--- config.mk ---
export PLATFORM = ihp-sg13g2
export DESIGN_NAME = mem_bus_arbiter
export DESIGN_NICKNAME = d
export VERILOG_FILES = /design/src/rtl/sys_defs.sv /design/src/rtl/mem_tag_table.sv /design/src/rtl/mem_bus_arbiter.sv
export SDC_FILE = /design/constraint.sdc
export NUM_CORES = 1
export LEC_CHECK = 0
export ABC_AREA = 1
export BUFFER_PORTS_ARGS = -buffer_cell sg13g2_buf_2
export CAP_MARGIN = 20
export CORE_ASPECT_RATIO = 0.75
export CORE_MARGIN = 24
export CORE_UTILIZATION = 47
export CTS_BUF_LIST = sg13g2_buf_8
export CTS_CLUSTER_DIAMETER = 80
export DETAILED_ROUTE_END_ITERATION = 8
export PLACE_DENSITY = 0.95
export SLEW_MARGIN = 0
export SYNTH_ARGS = -nofsm -noshare
export SYNTH_HDL_FRONTEND = slang
export SYNTH_SLANG_ARGS = --single-unit
--- constraint.sdc ---
create_clock -name clock -period 1.4 [get_ports clock]
set_input_delay 0.14 -clock clock [delete_from_list [all_inputs] [get_ports clock]]
set_output_delay 0.14 -clock clock [all_outputs]
set_load 0.03 [all_outputs]
--- src/rtl/sys_defs.sv ---
// Shared system definitions for the processor/memory interface.
//   XLEN          : processor address width
//   BUS_COMMAND   : command encoding on the proc2mem channel
//   MEM_SIZE      : access size encoding
//   MEM_OWNER     : which cache owns an outstanding load
//   MEM_TAG_ENTRY : one slot of the outstanding-load tag table
package sys_defs;

  localparam int XLEN          = 32;
  localparam int MEM_TAG_W     = 4;   // memory tags 1..15, 0 means "none"
  localparam int MEM_TAG_COUNT = 15;
  localparam int MEM_ID_W      = 3;   // client request id width held in the tag table

  typedef enum logic [1:0] {
    BUS_NONE  = 2'h0,
    BUS_LOAD  = 2'h1,
    BUS_STORE = 2'h2
  } BUS_COMMAND;

  typedef enum logic [1:0] {
    BYTE   = 2'h0,
    HALF   = 2'h1,
    WORD   = 2'h2,
    DOUBLE = 2'h3
  } MEM_SIZE;

  typedef enum logic {
    OWNER_ICACHE = 1'b0,
    OWNER_DCACHE = 1'b1
  } MEM_OWNER;

  typedef struct packed {
    logic                valid;
    MEM_OWNER            owner;
    logic [MEM_ID_W-1:0] id;
  } MEM_TAG_ENTRY;

endpackage

--- src/rtl/mem_tag_table.sv ---
// Outstanding-load table indexed by memory tag (1..15).
//   clock, reset : clock and synchronous active-high reset (empties the table)
//   wr_en/wr_tag/wr_entry : allocate port, written at the clock edge
//   rd_tag       : combinational lookup of the returning tag (0 reads as empty)
//   rd_clear     : invalidate the rd_tag entry at the clock edge
//   rd_entry     : entry currently stored at rd_tag
// When the same tag is allocated and cleared in one cycle the allocate wins,
// because the returning load and the new load share the tag.
module mem_tag_table
  import sys_defs::*;
(
  input  logic                 clock,
  input  logic                 reset,
  input  logic                 wr_en,
  input  logic [MEM_TAG_W-1:0] wr_tag,
  input  MEM_TAG_ENTRY         wr_entry,
  input  logic [MEM_TAG_W-1:0] rd_tag,
  input  logic                 rd_clear,
  output MEM_TAG_ENTRY         rd_entry
);

  MEM_TAG_ENTRY entries [1:MEM_TAG_COUNT];

  // NOTE: every always_comb output gets a default first so no path leaves it unassigned (no latch).
  always_comb begin
    rd_entry = '0;
    if (rd_tag != '0) rd_entry = entries[rd_tag];
  end

  // NOTE: state registers use non-blocking assignments so all updates land together at the edge.
  always_ff @(posedge clock) begin
    if (reset) begin
      // NOTE: this storage is reset on purpose; stale valid bits would claim pre-reset tags.
      for (int i = 1; i <= MEM_TAG_COUNT; i++) entries[i] <= '0;
    end else begin
      for (int i = 1; i <= MEM_TAG_COUNT; i++) begin
        if (wr_en && wr_tag == MEM_TAG_W'(i))
          entries[i] <= wr_entry;
        else if (rd_clear && rd_tag == MEM_TAG_W'(i))
          entries[i].valid <= 1'b0;
      end
    end
  end

endmodule

--- src/rtl/mem_bus_arbiter.sv ---
// Processor-side initiator for the unified memory bus.
// Arbitrates icache and dcache requests onto proc2mem_*, remembers each accepted
// load by its memory tag, and steers returning data to the owning cache.
//   clock, reset          : clock and synchronous active-high reset
//   ic_req_*              : icache load request (always a DOUBLE load)
//   dc_req_*              : dcache load/store request
//   *_req_accept          : the memory took that client's request this cycle
//   ic_rsp_valid/dc_rsp_valid, rsp_data, rsp_id : returned load data
//   stray_tag             : a returned tag had no outstanding entry
//   proc2mem_*            : bus command channel to memory
//   mem2proc_response     : 0 refused, else tag given to the accepted request
//   mem2proc_data/tag     : load return channel (tag 0 = nothing returning)
// ID_W must equal sys_defs::MEM_ID_W, which sizes the stored id.
module mem_bus_arbiter
  import sys_defs::*;
#(
  parameter int ID_W         = MEM_ID_W,
  parameter int STARVE_LIMIT = 8
) (
  input  logic                 clock,
  input  logic                 reset,

  input  logic                 ic_req_valid,
  input  logic [XLEN-1:0]      ic_req_addr,
  input  logic [ID_W-1:0]      ic_req_id,
  output logic                 ic_req_accept,

  input  logic                 dc_req_valid,
  input  BUS_COMMAND           dc_req_cmd,
  input  logic [XLEN-1:0]      dc_req_addr,
  input  logic [63:0]          dc_req_data,
  input  MEM_SIZE              dc_req_size,
  input  logic [ID_W-1:0]      dc_req_id,
  output logic                 dc_req_accept,

  output logic                 ic_rsp_valid,
  output logic                 dc_rsp_valid,
  output logic [63:0]          rsp_data,
  output logic [ID_W-1:0]      rsp_id,
  output logic                 stray_tag,

  output BUS_COMMAND           proc2mem_command,
  output logic [XLEN-1:0]      proc2mem_addr,
  output logic [63:0]          proc2mem_data,
  output MEM_SIZE              proc2mem_size,

  input  logic [MEM_TAG_W-1:0] mem2proc_response,
  input  logic [63:0]          mem2proc_data,
  input  logic [MEM_TAG_W-1:0] mem2proc_tag
);

  localparam int STARVE_W = $clog2(STARVE_LIMIT + 1);

  logic [STARVE_W-1:0] starve_cnt;
  logic                ic_wins;
  logic                dc_wins;
  logic                mem_accepts;
  logic                alloc_en;
  logic                ret_hit;
  MEM_TAG_ENTRY        alloc_entry;
  MEM_TAG_ENTRY        ret_entry;

  // dcache normally has priority; a starved icache takes one turn.
  assign ic_wins     = ic_req_valid &&
                       (!dc_req_valid || starve_cnt == STARVE_W'(STARVE_LIMIT));
  assign dc_wins     = dc_req_valid && !ic_wins;
  assign mem_accepts = (mem2proc_response != '0);

  assign ic_req_accept = ic_wins && mem_accepts;
  assign dc_req_accept = dc_wins && mem_accepts;

  always_comb begin
    proc2mem_command = BUS_NONE;
    proc2mem_addr    = '0;
    proc2mem_data    = '0;
    proc2mem_size    = BYTE;
    if (ic_wins) begin
      proc2mem_command = BUS_LOAD;
      proc2mem_addr    = ic_req_addr;
      proc2mem_size    = DOUBLE;
    end else if (dc_wins) begin
      proc2mem_command = dc_req_cmd;
      proc2mem_addr    = dc_req_addr;
      proc2mem_data    = dc_req_data;
      proc2mem_size    = dc_req_size;
    end
  end

  // Only loads get a table entry; stores return nothing.
  always_comb begin
    alloc_en          = ic_req_accept || (dc_req_accept && dc_req_cmd == BUS_LOAD);
    alloc_entry       = '0;
    alloc_entry.valid = 1'b1;
    alloc_entry.owner = ic_wins ? OWNER_ICACHE : OWNER_DCACHE;
    alloc_entry.id    = ic_wins ? MEM_ID_W'(ic_req_id) : MEM_ID_W'(dc_req_id);
  end

  mem_tag_table u_tag_table (
    .clock    (clock),
    .reset    (reset),
    .wr_en    (alloc_en),
    .wr_tag   (mem2proc_response),
    .wr_entry (alloc_entry),
    .rd_tag   (mem2proc_tag),
    .rd_clear (ret_hit),
    .rd_entry (ret_entry)
  );

  // Returns are routed in the same cycle they appear on the bus.
  assign ret_hit      = (mem2proc_tag != '0) && ret_entry.valid;
  assign ic_rsp_valid = ret_hit && (ret_entry.owner == OWNER_ICACHE);
  assign dc_rsp_valid = ret_hit && (ret_entry.owner == OWNER_DCACHE);
  assign rsp_data     = ret_hit ? mem2proc_data : '0;
  assign rsp_id       = ret_hit ? ID_W'(ret_entry.id) : '0;
  assign stray_tag    = (mem2proc_tag != '0) && !ret_entry.valid;

  // Counts consecutive cycles a waiting icache request went unserved.
  always_ff @(posedge clock) begin
    if (reset) begin
      starve_cnt <= '0;
    end else if (ic_req_valid && !ic_req_accept) begin
      if (starve_cnt != STARVE_W'(STARVE_LIMIT))
        starve_cnt <= starve_cnt + STARVE_W'(1);
    end else begin
      starve_cnt <= '0;
    end
  end

endmodule

==> impl_results.html, run 1 <==
<table>
<tr><th>Metric</th><th>Value</th></tr>
<tr><th colspan="2">Drt</th></tr>
<tr><td>Routed Metal4 length</td><td>14,000 um</td></tr>
<tr><td>Post-Route WL</td><td>66,600 um</td></tr>
<tr><td>Initial detailed-routing violation count</td><td>1,802</td></tr>
<tr><td>WL per Instance</td><td>47.6 um</td></tr>
<tr><td>Drt drc</td><td>0</td></tr>
<tr><td>Detail-routed via count per cell</td><td>7.30</td></tr>
<tr><td>Metal2 layer wirelength in the final routing</td><td>27,000 um</td></tr>
<tr><td>Remaining antenna violation count after routing</td><td>0</td></tr>
<tr><td>Wire length on Metal3</td><td>23,900 um</td></tr>
<tr><td>Count of vias placed by the detailed router</td><td>10,200</td></tr>
<tr><td>Number of detailed-routing iterations run before antenna repair</td><td>5</td></tr>
<tr><th colspan="2">Worst setup path</th></tr>
<tr><td>Crit Path Class</td><td>reg2reg</td></tr>
<tr><td>Nature of the critical path endpoint</td><td>flip-flop</td></tr>
<tr><td>Crit path arrival time</td><td>2.04 ns</td></tr>
<tr><td>Delay of the slowest cell on the worst path</td><td>0.25 ns</td></tr>
<tr><td>Most frequent CP cell</td><td>sg13g2_nand2_2</td></tr>
<tr><td>Max Fanout on Critical Path</td><td>6</td></tr>
<tr><td>Kind of launch point of the worst setup path</td><td>flip-flop</td></tr>
<tr><td>Slowest stage cell, crit path</td><td>sg13g2_nor2_2</td></tr>
<tr><td>Data required time of the worst path</td><td>1.50 ns</td></tr>
<tr><td>Crit-path cells</td><td>inv_2 -&gt; nand2_2 -&gt; o21ai_1 -&gt; nand2_2 -&gt; buf_8 -&gt; inv_8 -&gt; nand2_2 -&gt; nand2_2 -&gt; buf_4 -&gt; nand3_1 -&gt; nor2_2 -&gt; nand2_1 -&gt; nand2_1</td></tr>
<tr><th colspan="2">Clock tree</th></tr>
<tr><td>Clk root buf</td><td>sg13g2_buf_8</td></tr>
<tr><td>Number of buffers inserted for hold repair after clock tree synthesis</td><td>0</td></tr>
<tr><td>H-tree lvl count</td><td>4</td></tr>
<tr><td>CTS tree</td><td>done</td></tr>
<tr><td>Clock tree sinks</td><td>79</td></tr>
<tr><td>Maximum buffer depth of the clock tree</td><td>2</td></tr>
<tr><td>Clock input transition at the sequential cells of the worst setup and hold paths</td><td>0.04 ns</td></tr>
<tr><td>Number of CTS-inserted buffers</td><td>17</td></tr>
<tr><td>Clock latency reported for the late side of the worst-skew pair</td><td>0.24 ns</td></tr>
<tr><th colspan="2">STA</th></tr>
<tr><td>Tmin final</td><td>1.94 ns</td></tr>
<tr><td>F_max</td><td>516 MHz</td></tr>
<tr><td>Clock tree skew after final layout</td><td>0.00753 ns</td></tr>
<tr><td>Pin slew with the least headroom to its limit</td><td>0.255 ns</td></tr>
<tr><td>Max transition margin</td><td>0.898</td></tr>
<tr><td>Final hold vios</td><td>0</td></tr>
<tr><td>Setup WS post-layout</td><td>-0.538 ns</td></tr>
<tr><td>Setup TNS after final layout</td><td>-52.95 ns</td></tr>
<tr><td>Worst slack on hold paths</td><td>0.225 ns</td></tr>
<tr><td>Period utilisation layout</td><td>1.38</td></tr>
<tr><td>Pins over their slew limit</td><td>0</td></tr>
<tr><td>Setup repair after global routing missed its margin</td><td>true</td></tr>
<tr><td>Pins over their fanout limit</td><td>1</td></tr>
<tr><td>Setup violation total in the final timing report</td><td>250</td></tr>
<tr><th colspan="2">Logic synthesis</th></tr>
<tr><td>Share of synthesized area occupied by flip-flops and latches</td><td>0.389</td></tr>
<tr><td>Area of the mapped netlist</td><td>9950 um2</td></tr>
<tr><td>Post-synthesis cell type with the largest combined area</td><td>sg13g2_dfrbpq_1</td></tr>
<tr><td>Total of flip-flops plus latches after synthesis</td><td>79</td></tr>
<tr><td>Mapped Cells</td><td>808</td></tr>
<tr><td>Mean cell area of the mapped netlist</td><td>12.3 um2</td></tr>
<tr><td>Number of distinct library cells after synthesis</td><td>26</td></tr>
<tr><td>Largest cells by area after synthesis</td><td>sg13g2_dfrbpq_1, sg13g2_nand2_1, sg13g2_nor2b_1</td></tr>
<tr><td>Share of Yosys cell area claimed by the top area cell type</td><td>0.389</td></tr>
<tr><td>Number of warnings printed during yosys synthesis</td><td>2</td></tr>
<tr><th colspan="2">Power and ir drop</th></tr>
<tr><td>P per Cell Area</td><td>339 nW/um2</td></tr>
<tr><td>Maximum resistive drop on vdd</td><td>15,500 uV</td></tr>
<tr><td>Static Leakage</td><td>399 nW</td></tr>
<tr><th colspan="2">Outcome</th></tr>
<tr><td>Outcome</td><td>finished with violations</td></tr>
<tr><td>Violations in the final reports</td><td>fanout limit, setup timing</td></tr>
<tr><th colspan="2">Finish</th></tr>
<tr><td>Post-route design area</td><td>18,700 um2</td></tr>
<tr><td>Final net count</td><td>1,614</td></tr>
<tr><td>Synth-to-Final Area Change</td><td>87.5%</td></tr>
<tr><td>Count of non-filler cells in the finished layout</td><td>1,399</td></tr>
<tr><td>Number of inserted diodes</td><td>0</td></tr>
<tr><td>Share of layout cells above drive strength 1</td><td>0.500</td></tr>
<tr><th colspan="2">GRT</th></tr>
<tr><td>Number of global-route vias before repair</td><td>7,533</td></tr>
<tr><td>Overall overflow remaining after global route</td><td>0</td></tr>
<tr><td>Maximum number of pins on one net before global-route repair</td><td>17</td></tr>
<tr><td>Global-route usage over all layers</td><td>0.146</td></tr>
<tr><td>Wire length of the first global-routing pass</td><td>60,300 um</td></tr>
<tr><td>Number of antenna violations at the first check in global routing</td><td>0</td></tr>
<tr><th colspan="2">Floorplan</th></tr>
<tr><td>Area of the die</td><td>37,600 um2</td></tr>
<tr><td>Core area</td><td>20,300 um2</td></tr>
<tr><td>Initial standard-cell utilization of the core</td><td>0.491</td></tr>
<tr><td>Total number of tap cells</td><td>0</td></tr>
<tr><td>Top-level I/O count</td><td>386</td></tr>
<tr><td>Die Wd</td><td>216 um</td></tr>
<tr><td>Die height</td><td>174 um</td></tr>
<tr><td>Cell row count</td><td>32</td></tr>
<tr><th colspan="2">Placement</th></tr>
<tr><td>Number of placed instances, taps included</td><td>1,334</td></tr>
<tr><td>Port buffer count</td><td>385</td></tr>
<tr><td>Post-detailed-placement cell area</td><td>14,600 um2</td></tr>
<tr><td>Routability congestion estimate</td><td>0.646</td></tr>
<tr><td>Detailed placement HPWL</td><td>34,100 um</td></tr>
<tr><td>Pre-CTS WS</td><td>-0.0744 ns</td></tr>
<tr><th colspan="2">Worst hold path</th></tr>
<tr><td>Hold WC Path Type</td><td>in2reg</td></tr>
<tr><th colspan="2">Job</th></tr>
<tr><td>Max-capacitance violation count</td><td>0</td></tr>
</table>
[per-stage QoR]
step / utilization / power [mW]
3_3_place_gp: 0.719 / 4.12
6_report: 0.921 / 6.32
2_1_floorplan: - / 3.65
3_5_place_dp: 0.719 / 4.14
4_1_cts: 0.761 / 5.64
5_1_grt: 0.921 / 6.40
[worst max-delay path, delay by kind of cell, from the launching register on]
| family | cells | cell delay (ns) |
|---|---|---|
| AO/OA/AOI/OAI | 1 | 0.20 |
| buffers and inverters | 4 | 0.33 |
| AND/OR/NAND/NOR | 8 | 1.05 |
| flip-flops | 1 | 0.21 |
[timing repair]
item	4_1_cts	5_1_grt
gates resized for setup	57	463
pin swaps	11	41
setup endpoints to repair	147	234
hold endpoints to repair	0	0
setup buffers	26	28
[routing by layer]
layer	track usage	share of wire	up-vias
Metal1	-	-	3739
Metal3	0.210	0.36	1554
Metal2	0.375	0.41	4702
Metal4	0.0123	0.21	211
Metal5	0.00441	0.024	-
[area by class of cell]
cell class	count	area, um2
Timing Repair Buffer	550	7510
Multi-Input combinational cell	602	5830
Fill cell	293	1610
Tie cell	79	573
Clock inverter	1	5.44
Clock buffer	17	401
Inverter	71	457
Sequential cell	79	3880
[Yosys cell counts]
library cell,n
sg13g2_nor2_1,23
sg13g2_nor2b_1,149
sg13g2_tiehi,1
sg13g2_a22oi_1,30
sg13g2_nand2b_1,1
sg13g2_and2_1,1
sg13g2_nor3_1,4
sg13g2_inv_8,1
sg13g2_nand2_2,5
sg13g2_buf_2,3
sg13g2_buf_8,2
sg13g2_inv_2,4
sg13g2_nand2_1,216
sg13g2_nor2_2,15
sg13g2_a21o_1,3
sg13g2_nor4_1,1
sg13g2_mux2_1,3
sg13g2_xnor2_1,1
sg13g2_o21ai_1,34
sg13g2_buf_4,5
sg13g2_dfrbpq_1,79
sg13g2_a21oi_1,11
sg13g2_inv_1,66
sg13g2_nand3_1,90
sg13g2_nand4_1,15
sg13g2_buf_1,45
[report_power, final]
group | total, mW | internal, mW | switching [mW]
sequential | 3.11 | 3.09 | 0.0165
combinational | 1.57 | 0.744 | 0.828
clock | 1.65 | 0.889 | 0.758
[flip-flops by register name, indices dropped and copies added, names as in the netlist]
signal	count
starve_cnt	4
u_tag_table.entries	75
[final timing paths]
check	from	cells after the start	slack, ns	to
setup reg to reg	starve_cnt[0]$_SDFFE_PP0P_	13	-0.54	u_tag_table.entries[1][2]$_SDFFCE_PN0P_
hold / removal	reset	4	0.22	u_tag_table.entries[14][4]$_SDFFCE_PP0P_
setup / recovery	starve_cnt[0]$_SDFFE_PP0P_	13	-0.54	u_tag_table.entries[1][2]$_SDFFCE_PN0P_
hold reg to reg	u_tag_table.entries[11][2]$_SDFFCE_PN0P_	2	0.32	u_tag_table.entries[11][2]$_SDFFCE_PN0P_
[placed cells by master, fill, tap and decap left out, drive strengths merged]
cell type,instances
a21oi,11
mux2,3
dfrbpq,79
and2,1
nor2b,149
nor3,4
xnor2,1
nor4,1
nor2,38
inv,72
o21ai,34
a22oi,30
nand4,15
nand3,90
a21o,3
nand2b,1
buf,567
tiehi,79
nand2,221
[kinds of logic after synthesis]
kind of cell | after synthesis | share of synthesized area
buf+inv | 126 | 0.0885
simple gates | 520 | 0.437
other cells | 1 | 0.000730
xor+xnor | 1 | 0.00146
mux | 3 | 0.00547
compound gates | 78 | 0.0776
flops | 79 | 0.389
(Power assumes the default switching activity.)
==> inputs of run 2 (changes only) <==
--- a/config.mk
+++ b/config.mk
@@ -14,7 +14,7 @@
 export CTS_BUF_LIST = sg13g2_buf_8
 export CTS_CLUSTER_DIAMETER = 80
 export DETAILED_ROUTE_END_ITERATION = 8
-export PLACE_DENSITY = 0.95
+export PLACE_DENSITY = 0.94
 export SLEW_MARGIN = 0
 export SYNTH_ARGS = -nofsm -noshare
 export SYNTH_HDL_FRONTEND = slang
==> run 2 against run 1 <==
  * Sequential cell count stayed put
  * Final cell count is 2.3% lower
  * Register-to-register slack better by 0.28 ns
  * Highest routed layer unchanged
  * The flow still finishes with violations (fanout limit, setup timing)
==> impl_results.html, run 2 (same netlist as run 1, synthesis figures left out) <==
<table>
<tr><th>Metric</th><th>Value</th></tr>
<tr><th colspan="2">Clock tree</th></tr>
<tr><td>Clock input transition at the sequential cells of the worst setup and hold paths</td><td>0.04 ns (about the same)</td></tr>
<tr><td>CTS tree</td><td>done</td></tr>
<tr><td>Clock tree sinks</td><td>79 (unchanged)</td></tr>
<tr><td>Number of CTS-inserted buffers</td><td>17 (unchanged)</td></tr>
<tr><td>H-tree lvl count</td><td>4 (unchanged)</td></tr>
<tr><td>Maximum buffer depth of the clock tree</td><td>2 (unchanged)</td></tr>
<tr><td>Clock latency reported for the late side of the worst-skew pair</td><td>0.24 ns (about the same)</td></tr>
<tr><td>Clk root buf</td><td>sg13g2_buf_8</td></tr>
<tr><th colspan="2">Power and ir drop</th></tr>
<tr><td>Static Leakage</td><td>421 nW (+5.7%)</td></tr>
<tr><td>Maximum resistive drop on vdd</td><td>8000 uV (-48%)</td></tr>
<tr><td>P per Cell Area</td><td>347 nW/um2 (+2.4%)</td></tr>
<tr><td>Total power</td><td>5.96 mW (-5.8%)</td></tr>
<tr><th colspan="2">Floorplan</th></tr>
<tr><td>Initial standard-cell utilization of the core</td><td>0.491 (unchanged)</td></tr>
<tr><td>Core area</td><td>20,300 um2 (unchanged)</td></tr>
<tr><td>Total number of tap cells</td><td>0 (unchanged)</td></tr>
<tr><td>Die height</td><td>174 um (unchanged)</td></tr>
<tr><td>Area of the die</td><td>37,600 um2 (unchanged)</td></tr>
<tr><td>Top-level I/O count</td><td>386 (unchanged)</td></tr>
<tr><td>Cell row count</td><td>32 (unchanged)</td></tr>
<tr><td>Die Wd</td><td>216 um (unchanged)</td></tr>
<tr><th colspan="2">Placement</th></tr>
<tr><td>Port buffer count</td><td>385 (unchanged)</td></tr>
<tr><td>Detailed placement HPWL</td><td>34,400 um (+0.61%)</td></tr>
<tr><td>Routability congestion estimate</td><td>0.658 (+1.8%)</td></tr>
<tr><th colspan="2">Drt</th></tr>
<tr><td>Remaining antenna violation count after routing</td><td>0 (unchanged)</td></tr>
<tr><td>Number of detailed-routing iterations run before antenna repair</td><td>5 (unchanged)</td></tr>
<tr><td>Drt drc</td><td>0 (unchanged)</td></tr>
<tr><td>Initial detailed-routing violation count</td><td>1,269 (-30%)</td></tr>
<tr><td>WL per Instance</td><td>40.9 um (-14%)</td></tr>
<tr><td>Count of vias placed by the detailed router</td><td>9,111 (-11%)</td></tr>
<tr><td>Post-Route WL</td><td>56,000 um (-16%)</td></tr>
<tr><td>Detail-routed via count per cell</td><td>6.66 (-8.6%)</td></tr>
<tr><th colspan="2">Worst setup path</th></tr>
<tr><td>Crit-path cells</td><td>buf_2 -&gt; nor2_2 -&gt; buf_1 -&gt; nand2_1 -&gt; nand2_1 -&gt; nor2_1 -&gt; nor2_1 -&gt; nor2_2 -&gt; nand2_2 -&gt; buf_1 -&gt; buf_8 -&gt; buf_1 -&gt; nand4_1 -&gt; nand2_1 -&gt; nand2_1</td></tr>
<tr><td>Crit path arrival time</td><td>1.81 ns (-0.23 ns)</td></tr>
<tr><td>Kind of launch point of the worst setup path</td><td>primary input</td></tr>
<tr><td>Data required time of the worst path</td><td>1.52 ns (+0.02 ns)</td></tr>
<tr><td>Slowest stage cell, crit path</td><td>sg13g2_nand4_1</td></tr>
<tr><td>Combined buffer and inverter count along the critical path</td><td>5 (+1)</td></tr>
<tr><td>Crit Path Class</td><td>in2reg</td></tr>
<tr><td>Most frequent CP cell</td><td>sg13g2_nand2_1</td></tr>
<tr><td>Max Fanout on Critical Path</td><td>7 (+1)</td></tr>
<tr><td>Nature of the critical path endpoint</td><td>flip-flop</td></tr>
<tr><td>Delay of the slowest cell on the worst path</td><td>0.20 ns (-0.05 ns)</td></tr>
<tr><td>CP top delay family</td><td>simple AND/OR/NAND/NOR gates</td></tr>
<tr><th colspan="2">Finish</th></tr>
<tr><td>Synth-to-Final Area Change</td><td>72.6%</td></tr>
<tr><td>Final net count</td><td>1,582 (-2.0%)</td></tr>
<tr><td>Share of layout cells above drive strength 1</td><td>0.470 (-0.0293)</td></tr>
<tr><td>Number of flip-flops under the largest register name</td><td>75 (unchanged)</td></tr>
<tr><td>Biggest registers after layout</td><td>u_tag_table.entries (75), starve_cnt (4)</td></tr>
<tr><td>Top reg by flops</td><td>u_tag_table.entries</td></tr>
<tr><td>Fillers</td><td>528 (+80%)</td></tr>
<tr><td>Commonest non-fill, non-tap cell in the layout</td><td>sg13g2_buf_2</td></tr>
<tr><td>Number of inserted diodes</td><td>0 (unchanged)</td></tr>
<tr><td>Top library cells by usage in the layout, fill and taps aside</td><td>sg13g2_buf_2, sg13g2_nand2_1, sg13g2_nor2b_1, sg13g2_nand3_1, sg13g2_tiehi</td></tr>
<tr><th colspan="2">STA</th></tr>
<tr><td>Pins over their slew limit</td><td>0 (unchanged)</td></tr>
<tr><td>Pin slew with the least headroom to its limit</td><td>0.259 ns (+0.00453 ns)</td></tr>
<tr><td>Max transition margin</td><td>0.897 (-0.00181)</td></tr>
<tr><td>Setup violation total in the final timing report</td><td>178 (-29%)</td></tr>
<tr><td>Worst slack on hold paths</td><td>0.163 ns (-0.0615 ns)</td></tr>
<tr><td>Setup TNS after final layout</td><td>-23.78 ns (+29.17 ns)</td></tr>
<tr><td>Clock tree skew after final layout</td><td>0.0136 ns (+0.00603 ns)</td></tr>
<tr><td>Tmin final</td><td>1.69 ns (-0.248 ns)</td></tr>
<tr><td>Setup WS post-layout</td><td>-0.290 ns (+0.248 ns)</td></tr>
<tr><td>F_max</td><td>592 MHz (+15%)</td></tr>
<tr><td>Period utilisation layout</td><td>1.21 (-0.177)</td></tr>
<tr><td>Pins over their fanout limit</td><td>1 (unchanged)</td></tr>
<tr><td>Final hold vios</td><td>0 (unchanged)</td></tr>
<tr><td>Setup repair after global routing missed its margin</td><td>true</td></tr>
<tr><th colspan="2">GRT</th></tr>
<tr><td>Number of global-route vias before repair</td><td>7,303 (-3.1%)</td></tr>
<tr><td>Wire length of the first global-routing pass</td><td>57,700 um (-4.3%)</td></tr>
<tr><td>Overall overflow remaining after global route</td><td>0 (unchanged)</td></tr>
<tr><td>Maximum number of pins on one net before global-route repair</td><td>17 (unchanged)</td></tr>
<tr><td>Number of antenna violations at the first check in global routing</td><td>0 (unchanged)</td></tr>
<tr><td>Global-route usage over all layers</td><td>0.139 (-0.00697)</td></tr>
<tr><th colspan="2">Worst hold path</th></tr>
<tr><td>Hold WC Path Type</td><td>in2reg</td></tr>
<tr><th colspan="2">Job</th></tr>
<tr><td>Max-capacitance violation count</td><td>0 (unchanged)</td></tr>
<tr><th colspan="2">Outcome</th></tr>
<tr><td>Violations in the final reports</td><td>fanout limit, setup timing</td></tr>
<tr><td>Outcome</td><td>finished with violations</td></tr>
</table>
run 2: cell count changes in the layout (fill, tap and decap cells not counted), sizes merged:
| cell | before | now |
|---|---|---|
| buf | 567 | 535 |
run 2: final cells by class:
type                       count  area (um2)  area share
timing repair buffer         518        6170       0.360
tie                           79         573      0.0334
clock buffer                  17         401      0.0234
clock inverter                 1        5.44    0.000317
multi-input combinational    602        5680       0.331
inverter                      71         446      0.0260
sequential                    79        3880       0.226
run 2: path summary, 6_finish.rpt:
kind / slack, ns / to / from / cells after the start
setup / recovery: -0.29 / u_tag_table.entries[15][4]$_SDFFCE_PP0P_ / mem2proc_tag[0] / 15
hold reg to reg: 0.31 / u_tag_table.entries[12][1]$_SDFFCE_PN0P_ / u_tag_table.entries[12][1]$_SDFFCE_PN0P_ / 2
setup reg to reg: -0.26 / u_tag_table.entries[15][4]$_SDFFCE_PP0P_ / u_tag_table.entries[7][4]$_SDFFCE_PP0P_ / 12
hold / removal: 0.16 / starve_cnt[3]$_SDFFE_PP0P_ / ic_req_valid / 3
run 2: stage by stage:
stage	area (um2)	worst slack [ns]	util	instances
3_3_place_gp	14500	0.0174	0.717	1324
6_report	17200	-0.290	0.847	1367
5_1_grt	17200	-0.317	0.847	1367
2_1_floorplan	10500	0.0914	-	886
3_5_place_dp	14500	-0.0588	0.717	1324
4_1_cts	15100	-0.0289	0.747	1344
run 2: power by group:
part	internal (mW)	switching (mW)
combinational	0.565	0.719
clock	0.886	0.681
sequential	3.09	0.0138
run 2: routing by layer:
metal	track usage	vias to the layer above	wire (um)
Metal1	-	3667	-
Metal2	0.345	4258	25100
Metal3	0.217	1120	20400
Metal4	0.00544	66	9820
Metal5	0.00160	-	593
run 2: repair_timing:
action	CTS	global route
setup endpoints to repair	136	218
hold buffers	0	0
gates resized for setup	41	298
setup buffers	2	23
pin swaps	7	50
run 2: worst register-to-register path, stage by stage, from the launching register on:
cell,delay [ns]
sg13g2_dfrbpq_1,0.19
sg13g2_nand3_1,0.12
sg13g2_nand2_1,0.09
sg13g2_nor2_1,0.08
sg13g2_nor2_1,0.14
sg13g2_nor2_2,0.07
sg13g2_nand2_2,0.05
sg13g2_buf_1,0.09
sg13g2_buf_8,0.09
sg13g2_buf_1,0.18
sg13g2_nand4_1,0.20
sg13g2_nand2_1,0.15
sg13g2_nand2_1,0.09
